<file path="src/rtl/nibble_serial_subtractor_if.sv">
// Start/busy/done handshake and operand/result bundle for the nibble-serial subtractor.
// The master drives the request and operands; the slave returns the status and the result.
interface nibble_serial_subtractor_if #(
   parameter int unsigned WIDTH = 16
);
   logic             start;
   logic [WIDTH-1:0] A;
   logic [WIDTH-1:0] B;
   logic             Bin;
   logic             busy;
   logic             done;
   logic [WIDTH-1:0] D;
   logic             Bout;
   logic             V;
   logic             Z;

   modport master (
      output start, A, B, Bin,
      input  busy, done, D, Bout, V, Z
   );

   modport slave (
      input  start, A, B, Bin,
      output busy, done, D, Bout, V, Z
   );
endinterface

</file>
<file path="src/rtl/nibble_serial_subtractor.sv">
// Multi-cycle subtractor: D = A - B - Bin computed as A + ~B + ~Bin, one 4-bit slice per clock,
// with a registered carry linking each slice to the next.
module nibble_serial_subtractor #(
   parameter int unsigned WIDTH = 16
) (
   input logic                          clk,
   input logic                          rst,
   nibble_serial_subtractor_if.slave    bus
);
   localparam int unsigned NIB  = WIDTH / 4;
   localparam int unsigned IDXW = (NIB > 1) ? $clog2(NIB) : 1;

   typedef enum logic [1:0] {StIdle, StRun, StDone} state_e;

   state_e           state_q, state_d;
   logic [IDXW-1:0]  idx_q, idx_d;
   logic             carry_q, carry_d;
   logic [WIDTH-1:0] a_q, a_d;
   logic [WIDTH-1:0] b_q, b_d;
   logic [WIDTH-1:0] acc_q, acc_d;
   logic [WIDTH-1:0] d_q, d_d;
   logic             bout_q, bout_d;
   logic             v_q, v_d;
   logic             z_q, z_d;

   logic [3:0]       a_nib;
   logic [3:0]       b_nib;
   logic [4:0]       sum5;
   logic [WIDTH-1:0] acc_upd;
   logic             last_slice;

   // Slice datapath: partial results collect in acc_q so D only changes on the done edge.
   always_comb begin
      a_nib      = a_q[{idx_q, 2'b00} +: 4];
      b_nib      = b_q[{idx_q, 2'b00} +: 4];
      sum5       = {1'b0, a_nib} + {1'b0, ~b_nib} + {4'b0000, carry_q};
      acc_upd    = acc_q;
      acc_upd[{idx_q, 2'b00} +: 4] = sum5[3:0];
      last_slice = (idx_q == IDXW'(NIB - 1));
   end

   always_comb begin
      state_d = state_q;
      idx_d   = idx_q;
      carry_d = carry_q;
      a_d     = a_q;
      b_d     = b_q;
      acc_d   = acc_q;
      d_d     = d_q;
      bout_d  = bout_q;
      v_d     = v_q;
      z_d     = z_q;

      case (state_q)
         StIdle, StDone: begin
            if (bus.start) begin
               state_d = StRun;
               a_d     = bus.A;
               b_d     = bus.B;
               carry_d = ~bus.Bin;
               idx_d   = '0;
               acc_d   = '0;
            end else begin
               state_d = StIdle;
            end
         end
         StRun: begin
            carry_d = sum5[4];
            acc_d   = acc_upd;
            idx_d   = idx_q + 1'b1;
            if (last_slice) begin
               state_d = StDone;
               idx_d   = '0;
               d_d     = acc_upd;
               bout_d  = ~sum5[4];
               v_d     = (a_q[WIDTH-1] != b_q[WIDTH-1]) && (acc_upd[WIDTH-1] != a_q[WIDTH-1]);
               z_d     = (acc_upd == '0);
            end
         end
         default: state_d = StIdle;
      endcase
   end

   always_ff @(posedge clk) begin
      if (rst) begin
         state_q <= StIdle;
         idx_q   <= '0;
         carry_q <= 1'b0;
         a_q     <= '0;
         b_q     <= '0;
         acc_q   <= '0;
         d_q     <= '0;
         bout_q  <= 1'b0;
         v_q     <= 1'b0;
         z_q     <= 1'b0;
      end else begin
         state_q <= state_d;
         idx_q   <= idx_d;
         carry_q <= carry_d;
         a_q     <= a_d;
         b_q     <= b_d;
         acc_q   <= acc_d;
         d_q     <= d_d;
         bout_q  <= bout_d;
         v_q     <= v_d;
         z_q     <= z_d;
      end
   end

   assign bus.busy = (state_q == StRun);
   assign bus.done = (state_q == StDone);
   assign bus.D    = d_q;
   assign bus.Bout = bout_q;
   assign bus.V    = v_q;
   assign bus.Z    = z_q;

endmodule
</file>
<file path="src/flat_wrapper.sv">
// flat-port wrapper written by rule: the top's interface ports become plain ports
module nibble_serial_subtractor_flat 
#(
   parameter int unsigned WIDTH = 16
)
  (clk, rst, bus_start, bus_A, bus_B, bus_Bin, bus_busy, bus_done, bus_D, bus_Bout, bus_V, bus_Z);
  nibble_serial_subtractor_if #(.WIDTH(WIDTH)) bus_i ();
  input logic clk;
  input logic rst;
  input wire logic [$bits(bus_i.start)-1:0] bus_start;
  input wire logic [$bits(bus_i.A)-1:0] bus_A;
  input wire logic [$bits(bus_i.B)-1:0] bus_B;
  input wire logic [$bits(bus_i.Bin)-1:0] bus_Bin;
  output wire logic [$bits(bus_i.busy)-1:0] bus_busy;
  output wire logic [$bits(bus_i.done)-1:0] bus_done;
  output wire logic [$bits(bus_i.D)-1:0] bus_D;
  output wire logic [$bits(bus_i.Bout)-1:0] bus_Bout;
  output wire logic [$bits(bus_i.V)-1:0] bus_V;
  output wire logic [$bits(bus_i.Z)-1:0] bus_Z;
  assign bus_i.start = bus_start;
  assign bus_i.A = bus_A;
  assign bus_i.B = bus_B;
  assign bus_i.Bin = bus_Bin;
  assign bus_busy = bus_i.busy;
  assign bus_done = bus_i.done;
  assign bus_D = bus_i.D;
  assign bus_Bout = bus_i.Bout;
  assign bus_V = bus_i.V;
  assign bus_Z = bus_i.Z;
  nibble_serial_subtractor #(.WIDTH(WIDTH)) u_core (.clk(clk), .rst(rst), .bus(bus_i));
endmodule
</file>
<file path="config.mk">
export PLATFORM = asap7
export DESIGN_NAME = nibble_serial_subtractor_flat
export DESIGN_NICKNAME = d
export VERILOG_FILES = /design/src/rtl/nibble_serial_subtractor_if.sv /design/src/rtl/nibble_serial_subtractor.sv /design/src/flat_wrapper.sv
export SDC_FILE = /design/constraint.sdc
export NUM_CORES = 1
export LEC_CHECK = 0
export BUFFER_PORTS_ARGS = -buffer_cell BUFx4_ASAP7_75t_R
export CAP_MARGIN = 15
export CORE_MARGIN = 0.5
export CORE_UTILIZATION = 53
export CORNER = BC
export CTS_CLUSTER_DIAMETER = 10
export DETAILED_ROUTE_END_ITERATION = 10
export PLACE_DENSITY = 0.79
export SLEW_MARGIN = 20
export SYNTH_ARGS = -nofsm -noshare
export SYNTH_HDL_FRONTEND = slang
export SYNTH_SLANG_ARGS = --single-unit
export TNS_END_PERCENT = 30
</file>
<file path="constraint.sdc">
# times in ps, capacitances in fF
create_clock -name clk -period 410 [get_ports clk]
set_clock_uncertainty 15 [all_clocks]
set_input_delay 82 -clock clk [delete_from_list [all_inputs] [get_ports clk]]
set_output_delay 82 -clock clk [all_outputs]
set_load 2 [all_outputs]
</file>
==> results of run 1 <==
[registers in the layout (all words and copies together), names as in the netlist]
register,count
u_core.bus.V,1
u_core.acc_q,16
u_core.bus.D,16
u_core.carry_q,1
u_core.b_q,16
u_core.idx_q,2
u_core.state_q,2
u_core.a_q,16
u_core.bus.Bout,1
u_core.bus.Z,1
[synthesized netlist by cell type]
| cell type | instances | area (um2) |
|---|---|---|
| BUFx2 | 22 | 1.60 |
| OA221x2 | 1 | 0.233 |
| OA22x2 | 1 | 0.146 |
| NOR2x1 | 17 | 1.49 |
| OR3x1 | 7 | 0.612 |
| AND3x1 | 9 | 0.787 |
| OR4x1 | 4 | 0.408 |
| AO21x1 | 13 | 1.14 |
| AO22x2 | 1 | 0.146 |
| OA21x2 | 24 | 2.45 |
| OR5x1 | 1 | 0.117 |
| INVx3 | 2 | 0.146 |
| AO21x2 | 1 | 0.102 |
| XOR2x2 | 2 | 0.321 |
| AOI211x1 | 8 | 1.40 |
| OR2x2 | 8 | 0.700 |
| AO211x2 | 8 | 1.87 |
| NOR3x1 | 3 | 0.481 |
| AO221x1 | 3 | 0.437 |
| AOI21x1 | 1 | 0.117 |
| XNOR2x2 | 3 | 0.481 |
| BUFx4f | 2 | 0.233 |
| AND2x2 | 28 | 2.45 |
| INVx1 | 34 | 1.49 |
| OAI21x1 | 2 | 0.233 |
| NAND2x1 | 64 | 5.60 |
| BUFx6f | 2 | 0.292 |
| FAx1 | 2 | 0.408 |
| MAJx2 | 1 | 0.131 |
| DFFHQNx1 | 72 | 21.0 |
| AND2x4 | 2 | 0.292 |
| OA211x2 | 56 | 6.53 |
| BUFx3 | 2 | 0.175 |
| OAI22x1 | 11 | 1.60 |
[cell usage in the layout (no fill, tap or decap), drive strengths merged]
cell,instances
BUF,78
DFFHQN,72
NAND2,64
OA211,56
INV,38
AND2,30
OA21,24
NOR2,17
AO21,14
OAI22,11
AND3,9
AO211,8
OR2,8
AOI211,8
OR3,7
OR4,4
XNOR2,3
NOR3,3
AO221,3
OAI21,2
XOR2,2
FA,2
OA221,1
OA22,1
AO22,1
MAJ,1
AOI21,1
OR5,1
[area by class of cell]
cell class | count | area (um2) | share of cell area, %
clock buffer | 14 | 1.68 | 2.63
clock inverter | 2 | 0.175 | 0.274
inverter | 36 | 1.63 | 2.56
multi-input combinational | 281 | 30.7 | 48.1
sequential | 72 | 21.0 | 32.9
tap | 74 | 2.16 | 3.38
timing repair buffer | 64 | 6.47 | 10.1
[worst min path at each step]
stage / depth (start not counted) / start / endpoint / slack [ps]
floorplan: 2 / u_core.acc_q[14] / u_core.acc_q[14] / 32
global placement: 3 / u_core.bus.D[6] / u_core.bus.D[6] / 32
detailed placement: 3 / u_core.bus.D[6] / u_core.bus.D[6] / 32
CTS: 3 / u_core.bus.D[6] / u_core.bus.D[6] / 33
global route: 2 / u_core.acc_q[14] / u_core.acc_q[14] / 35
finish: 3 / u_core.bus.D[6] / u_core.bus.D[6] / 33
[layer usage]
| layer | wire length (um) | up-vias | track usage (%) |
|---|---|---|---|
| M3 | 445 | 196 | 17.7 |
| M4 | 77 | 38 | 3.20 |
| M7 | 0 | - | 0 |
| M6 | 0 | 0 | 0 |
| M2 | 410 | 2050 | 24.0 |
| M5 | 24 | 0 | 3.01 |
| M1 | - | 1534 | - |
[metrics by stage]
stage / hold WS (ps) / std cells / power (mW) / cell area [um2]
5_1_grt: 34.7 / 543 / 0.675 / 63.9
4_1_cts: 33.2 / 543 / 0.659 / 63.9
6_report: 33.1 / 543 / 0.658 / 63.9
2_1_floorplan: 31.6 / 417 / 0.449 / 55.7
3_3_place_gp: 31.7 / 527 / 0.469 / 62.0
3_5_place_dp: 32.0 / 527 / 0.471 / 62.0
[worst reg2reg max path, stage delays in order, from the launching register on]
cell	delay (ps)
DFFHQNx2	65
AND2x2	24
AO21x1	15
OR2x2	16
OA21x2	13
FAx1	23
INVx1	19
FAx1	80
OR4x1	36
OA21x2	14
OR3x1	19
OR4x1	29
NOR3x1	10
AO21x1	15
[logic make-up after synthesis]
logic type / Yosys count / synth area share (%)
buffers and inverters: 64 / 7.08
AOI/OAI and AO/OA: 130 / 29.5
xor gates and xnor gates: 5 / 1.44
and+or+nand+nor: 143 / 23.3
DFF: 72 / 37.8
adders and majority gates: 3 / 0.970
[power by group]
part           internal [mW]  switching, mW  leakage (nW)
combinational         0.0853         0.0809          29.1
clock                 0.0990         0.0972          1.47
sequential             0.281         0.0143          11.8
==> flow_summary.yaml, run 1 <==
hold_path:
  holdCritPathClass: "register to register"
global_route:
  grt_pass1_wl_um: 1580
  grt_max_degree: 67
  grt_usage_pct: 9.73
  grt_pass1_vias: 3539
  grt-ovfl-total: 0
timing:
  finalSetupViolations: 0
  maxSlewHeadroom_pct: 45.7
  min_period_ps: 399
  min_period_over_period_pct: 97.2
  final_hold_viol_count: 0
  worst_pin_slew_ps: 174
  fmax_mhz: 2510
  rsz0062_at_grt: "false"
  fin_ws_ps: 11.3
  totalNegativeSetupSlack_ps: 0
  maxSlewViolCount: 0
placement:
  portBuffers: 56
  place.gp.congestion: 0.604
  pre_cts_ws_ps: 10.9
  hpwlAfterDp_um: 696
clocking:
  ctsHoldBuffers: 0
  clock-root-buffer: "BUFx2"
  cts.clk_slew.worst_paths_ps: 26
  cts_tree: "done"
  clk_latency_ps: 48
  cts_buffers: 9
  htree_levels: 3
  cts_buffer_depth: 2
  post_cts_resized: 0
  post-cts-setup-buffer-count: 0
  cts.sinks: 72
routing:
  drtIter0Drc: 97
  detail-route-antenna-nets: 0
  vias: 3818
  wl_per_cell_um: 1.76
  drtPass1Iterations: 4
  drt-total-wl_um: 957
  drc: 0
  vias_per_cell: 7.03
synthesis:
  yosys_warnings: 1
  ys_types: 34
  syn_avg_cell_area_um2: 0.133
  synthesis.instances: 417
  syn-cell-area_um2: 55.6
  ys_ff_latch: 72
  syn_nets: 455
  synth-seq-area-share_pct: 37.8
worst_setup_path:
  slowest_delay_ps: 79
  endpoint_kind: "register"
  cp.required_ps: 434
  critical_path_class: "register to register"
  reg2reg_slack_ps: 11
  r2r_start: "u_core.idx_q[1]"
  crit_fanout: 12
  slowest_stage: "FAx1"
  worstSetupEndpoint: "u_core.bus.Z"
  path_cells: "AND2x2 -> AO21x1 -> OR2x2 -> OA21x2 -> FAx1 -> INVx1 -> FAx1 -> OR4x1 -> OA21x2 -> OR3x1 -> OR4x1 -> NOR3x1 -> AO21x1"
  worstPathBufferInverterCount: 1
  cpLargestDelayFamily: "simple AND/OR/NAND/NOR gates"
  worst-path-stages: 13
  worstPathArrival_ps: 423
  startpoint_type: "register"
  timing.rr.end: "u_core.bus.Z"
  critPathLaunch: "u_core.idx_q[1]"
  r2r_cells: 13
floorplanning:
  dieArea_um2: 126
  std_cell_rows: 37
  die_w_um: 11.2
  core_um2: 101
  io_pins: 57
  initial_utilization_pct: 54.8
  fp.dieH_um: 11.2
finish:
  drive_above_1_share_pct: 46.9
  area_delta_synth_final_pct: 14.8
  nNetsFinal: 502
  diodes: 0
  final_util_pct: 63.0
  fill_cells: 575
flow_run:
  cap_violations: 0
outcome:
  status: "finished clean"
power:
  power_density_nw_per_um2: 10300
  worst_ir_drop_vdd_mv: 2.94
  p_leak_nw: 42.3
No activity file was read; power rests on OpenSTA's default activity.
==> run 2, diff against run 1 <==
--- a/config.mk
+++ b/config.mk
@@ -5,6 +5,7 @@
 export SDC_FILE = /design/constraint.sdc
 export NUM_CORES = 1
 export LEC_CHECK = 0
+export ABC_AREA = 1
 export BUFFER_PORTS_ARGS = -buffer_cell BUFx4_ASAP7_75t_R
 export CAP_MARGIN = 15
 export CORE_MARGIN = 0.5
@@ -12,7 +13,7 @@
 export CORNER = BC
 export CTS_CLUSTER_DIAMETER = 10
 export DETAILED_ROUTE_END_ITERATION = 10
-export PLACE_DENSITY = 0.79
+export PLACE_DENSITY = 0.78
 export SLEW_MARGIN = 20
 export SYNTH_ARGS = -nofsm -noshare
 export SYNTH_HDL_FRONTEND = slang
==> run 2 against run 1 <==
Against the previous run: synthesized area rose by 1.7%; sequential power is essentially flat; utilization fell by 1.4 points; critical path type unchanged.
==> flow_summary.yaml, run 2 <==
timing:
  rsz0062_at_grt: "false"
  fmax_mhz: 2520
  totalNegativeSetupSlack_ps: 0
  min_period_ps: 397
  worst_pin_slew_ps: 83.3
  final_hold_viol_count: 0
  fin_ws_ps: 13.3
  maxSlewHeadroom_pct: 74.0
  min_period_over_period_pct: 96.7
  finalSetupViolations: 0
  maxSlewViolCount: 0
global_route:
  grt_pass1_wl_um: 1630
  grt_pass1_vias: 3612
  grt_usage_pct: 10.1
  grt_max_degree: 41
  grt-ovfl-total: 0
power:
  power_density_nw_per_um2: 9910
  p_leak_nw: 42.3
  worst_ir_drop_vdd_mv: 3.08
worst_setup_path:
  path_cells: "BUFx6f -> AND2x4 -> AO221x1 -> FAx1 -> INVx1 -> FAx1 -> BUFx3 -> AND3x1 -> AO21x1 -> NOR2x1 -> NAND3x1 -> NOR2x1 -> OAI21x1 -> NOR3x1 -> NAND3x1 -> AOI21x1"
  slowest_delay_ps: 62
  worstPathArrival_ps: 419
  r2r_cells: 16
  crit_fanout: 17
  endpoint_kind: "register"
  worstPathBufferInverterCount: 3
  cp.required_ps: 433
  worst-path-stages: 16
  slowest_stage: "DFFHQNx2"
  cpLargestDelayFamily: "simple AND/OR/NAND/NOR gates"
  critical_path_class: "register to register"
  startpoint_type: "register"
routing:
  drt-total-wl_um: 962
  wl_per_cell_um: 1.63
  detail-route-antenna-nets: 0
  vias_per_cell: 6.53
  vias: 3850
  drc: 0
  drtIter0Drc: 99
  drtPass1Iterations: 3
hold_path:
  holdCritPathClass: "register to register"
  whs_path_depth: 1
synthesis:
  synthesis.instances: 458
  synth.top_cell.area_share_pct: 37.1
  syn_avg_cell_area_um2: 0.124
  synth_top_cells_by_count: "DFFHQNx1, INVx1, OA21x2"
  synthTopCellsByArea: "DFFHQNx1, OA21x2, NAND2x1"
  syn_nets: 496
  ys_types: 33
  syn-cell-area_um2: 56.6
  synth_top_area_cell: "DFFHQNx1"
  synth-seq-area-share_pct: 37.1
  async_flop_share_pct: 0
  synthFlopType: "DFFHQNx1"
  yosys_warnings: 1
  yosysMostFrequentCell: "DFFHQNx1"
  ys_ff_latch: 72
clocking:
  ctsHoldBuffers: 0
  clock-root-buffer: "BUFx2"
  cts.clk_slew.worst_paths_ps: 25
  clk_latency_ps: 47
  htree_levels: 3
  cts_buffers: 9
  cts.sinks: 72
  cts_tree: "done"
  cts_buffer_depth: 2
flow_run:
  cap_violations: 0
finish:
  fill_cells: 603
  multi_input_area_um2: 29.7
  final_cell_mix: "DFFHQNx1, INVx1, BUFx4, OA21x2, NAND2x1"
  drive_above_1_share_pct: 39.5
  diodes: 0
  regArea_um2: 21.0
  final_common_cell: "DFFHQNx1"
  area_delta_synth_final_pct: 14.5
  nNetsFinal: 548
floorplanning:
  fp.dieH_um: 11.3
  std_cell_rows: 38
  dieArea_um2: 128
  die_w_um: 11.3
  core_um2: 105
  io_pins: 57
  initial_utilization_pct: 53.7
placement:
  portBuffers: 56
  pre_cts_ws_ps: -0.702
  place.gp.congestion: 0.540
  hpwlAfterDp_um: 728
outcome:
  status: "finished clean"
[run 2: worst register-to-register path: stages (launching register included)]
cell and delay [ps]:
DFFHQNx2 62, BUFx6f 29, AND2x4 33, AO221x1 29, FAx1 28, INVx1 16, FAx1 49, BUFx3 20
AND3x1 14, AO21x1 21, NOR2x1 11, NAND3x1 9, NOR2x1 11, OAI21x1 11, NOR3x1 12, NAND3x1 9
AOI21x1 9
[run 2: routing by layer]
layer / share of wire (%) / wire length (um) / global-route usage [%] / up-vias
M1: - / - / - / 1588
M2: 42 / 400 / 24.3 / 2043
M3: 49 / 468 / 19.3 / 185
M4: 7.5 / 72 / 3.09 / 34
M5: 2.2 / 21 / 2.66 / 0
M6: 0 / 0 / 0 / 0
M7: 0 / 0 / 0 / -
[run 2: worst paths after layout]
kind / from / endpoint / slack, ps
worst min register to register: u_core.a_q[13] / u_core.a_q[13] / 23
worst min-delay path: u_core.a_q[13] / u_core.a_q[13] / 23
worst max register to register: u_core.idx_q[0] / u_core.bus.Z / 13
worst max-delay path: u_core.idx_q[0] / u_core.bus.Z / 13
[run 2: logic make-up (layout without fill, tap and decap cells)]
kind of cell | after synthesis | in the layout | share of synthesized area [%]
XOR/XNOR | 2 | 2 | 0.593
AO/OA/AOI/OAI | 154 | 154 | 29.6
adder cells (fa/ha/maj) | 2 | 2 | 0.722
buffers and inverters | 101 | 157 | 10.5
flip-flops | 72 | 72 | 37.1
AND/OR/NAND/NOR | 127 | 127 | 21.5
[run 2: through the flow]
stage | total power, mW | utilization [%] | cells | instance area (um2) | hold slack, ps
2_1_floorplan | 0.447 | - | 458 | 56.6 | 20.5
3_3_place_gp | 0.469 | 59.9 | 574 | 63.0 | 21.5
3_5_place_dp | 0.471 | 59.9 | 574 | 63.0 | 22.0
4_1_cts | 0.642 | 61.4 | 589 | 64.7 | 22.5
5_1_grt | 0.661 | 61.5 | 590 | 64.8 | 23.9
6_report | 0.642 | 61.5 | 590 | 64.8 | 22.7
[run 2: cell type report]
| type | count | area share (%) |
|---|---|---|
| Timing Repair Buffer | 69 | 10.8 |
| Clock buffer | 14 | 2.39 |
| Sequential cell | 72 | 32.4 |
| Multi-Input combinational cell | 285 | 45.8 |
| Clock inverter | 1 | 0.113 |
| Inverter | 73 | 5.09 |
| Tap cell | 76 | 3.42 |
[run 2: repair_timing]
| action | CTS | global route |
|---|---|---|
| resized for setup | 0 | 1 |
| setup endpoints to repair | 0 | 1 |
| setup buffers | 0 | 1 |
[run 2: where the power goes]
group          switching, mW  total [mW]  internal (mW)  leakage (nW)
clock network         0.0904       0.179         0.0886          1.26
logic                 0.0945       0.171         0.0764          29.3
registers             0.0107       0.292          0.282          11.8
total                  0.196       0.642          0.446          42.3
==> run 3, diff against run 2 <==
--- a/config.mk
+++ b/config.mk
@@ -13,6 +13,7 @@
 export CORNER = BC
 export CTS_CLUSTER_DIAMETER = 10
 export DETAILED_ROUTE_END_ITERATION = 10
+export GPL_TIMING_DRIVEN = 0
 export PLACE_DENSITY = 0.78
 export SLEW_MARGIN = 20
 export SYNTH_ARGS = -nofsm -noshare
==> run 3 against run 2 <==
Against the previous run: combinational power up 4%; utilization up 0.94 points; critical path depth up 3; clock power down 13%; worst hold slack better by 0.23 ps; count of clock-buffer cells in the layout down 1; setup slack about the same; highest routed layer unchanged; maximum frequency about the same; critical endpoint unchanged; wire length up 6.9%; first-iteration DRC count down 35%; die area unchanged.
==> flow_summary.yaml, run 3 (synthesis gave the netlist of run 2 again) <==
power:
  power_density_nw_per_um2: 9490
  finalPower_mw: 0.624
  worst_ir_drop_vdd_mv: 2.98
  p_leak_nw: 43.2
worst_setup_path:
  cp.required_ps: 433
  crit_fanout: 10
  worstPathArrival_ps: 419
  startpoint_type: "register"
  critical_path_class: "register to register"
  endpoint_kind: "register"
timing:
  finalSetupViolations: 0
  min_period_ps: 397
  final_hold_viol_count: 0
  fin_ws_ps: 13.4
  whs_ps: 22.9
  worst_pin_slew_ps: 88.7
  min_period_over_period_pct: 96.7
  totalNegativeSetupSlack_ps: 0
  maxSlewViolCount: 0
  fmax_mhz: 2520
  rsz0062_at_grt: "false"
  maxSlewHeadroom_pct: 72.3
global_route:
  grt_usage_pct: 10.7
  grt_pass1_wl_um: 1690
  grt_max_degree: 11
  grt_pass1_vias: 3720
  grt-ovfl-total: 0
clocking:
  ctsHoldBuffers: 0
  cts_tree: "done"
  cts_buffer_depth: 2
  post-cts-setup-buffer-count: 1
  cts.sinks: 72
  cts.clk_slew.worst_paths_ps: 26
  cts_buffers: 9
  clock-root-buffer: "BUFx2"
  htree_levels: 3
  post_cts_resized: 0
  clk_latency_ps: 48
routing:
  drtPass1Iterations: 2
  drt-total-wl_um: 1030
  wl_per_cell_um: 1.70
  vias: 3945
  drc: 0
  drtIter0Drc: 64
  vias_per_cell: 6.54
  detail-route-antenna-nets: 0
floorplanning:
  fp.dieH_um: 11.3
  dieArea_um2: 128
  core_um2: 105
  io_pins: 57
  initial_utilization_pct: 53.7
  std_cell_rows: 38
  die_w_um: 11.3
placement:
  placedInstanceArea_um2: 64.4
  place.gp.congestion: 0.542
  portBuffers: 55
  place_inst: 589
  pre_cts_ws_ps: -4.75
  hpwlAfterDp_um: 779
flow_run:
  cap_violations: 0
finish:
  fin_area_um2: 65.8
  final_common_cell: "DFFHQNx1"
  finalNonFillerCells: 603
  final_util_pct: 62.5
  drive_above_1_share_pct: 40.8
  final_cell_mix: "DFFHQNx1, INVx1, BUFx4, OA21x2, NAND2x1"
  nNetsFinal: 563
  diodes: 0
  area_delta_synth_final_pct: 16.2
outcome:
  status: "finished clean"
hold_path:
  holdCritPathClass: "register to register"
[run 3: layout make-up]
cell class / count / area [um2]
Inverter: 73 / 3.30
Clock buffer: 13 / 1.27
Multi-Input combinational cell: 285 / 29.7
Fill cell: 585 / 39.5
Sequential cell: 72 / 21.0
Buffer: 28 / 2.62
Timing Repair Buffer: 56 / 5.70
Tap cell: 76 / 2.22
[run 3: routing by layer]
layer	vias up	routed length, um	global-route usage (%)	share of wire (%)
M6	0	0	0	0
M7	-	0	0	0
M4	35	92	2.44	8.9
M1	1616	-	-	-
M5	0	27	3.59	2.6
M3	190	497	21.3	48
M2	2104	411	24.9	40
[run 3: worst max-delay path, stage by stage, from the launching register on]
cell and delay, ps:
DFFHQNx1 47, BUFx12f 19, BUFx12f 17, NOR2x2 10, BUFx6f 18, INVx1 7, OA21x2 17, OA21x2 13
FAx1 22, INVx1 16, FAx1 50, BUFx3 20, AND3x1 14, AO21x1 20, OR3x1 23, NOR2x1 12
OAI21x1 11, NOR3x1 13, NAND3x1 9, AOI21x1 9
[run 3: report_power, final]
| part | internal, mW | leakage (nW) | switching [mW] |
|---|---|---|---|
| combinational | 0.0799 | 30.5 | 0.0969 |
| clock | 0.0681 | 0.935 | 0.0880 |
| sequential | 0.281 | 11.7 | 0.00933 |
[run 3: path summary, 6_finish.rpt]
check             slack (ps)             end       startpoint  cells past startpoint
hold reg to reg           23  u_core.a_q[13]   u_core.a_q[13]                      1
setup / recovery          13    u_core.bus.Z  u_core.idx_q[0]                     19
hold / removal            23  u_core.a_q[13]   u_core.a_q[13]                      1
setup reg to reg          13    u_core.bus.Z  u_core.idx_q[0]                     19
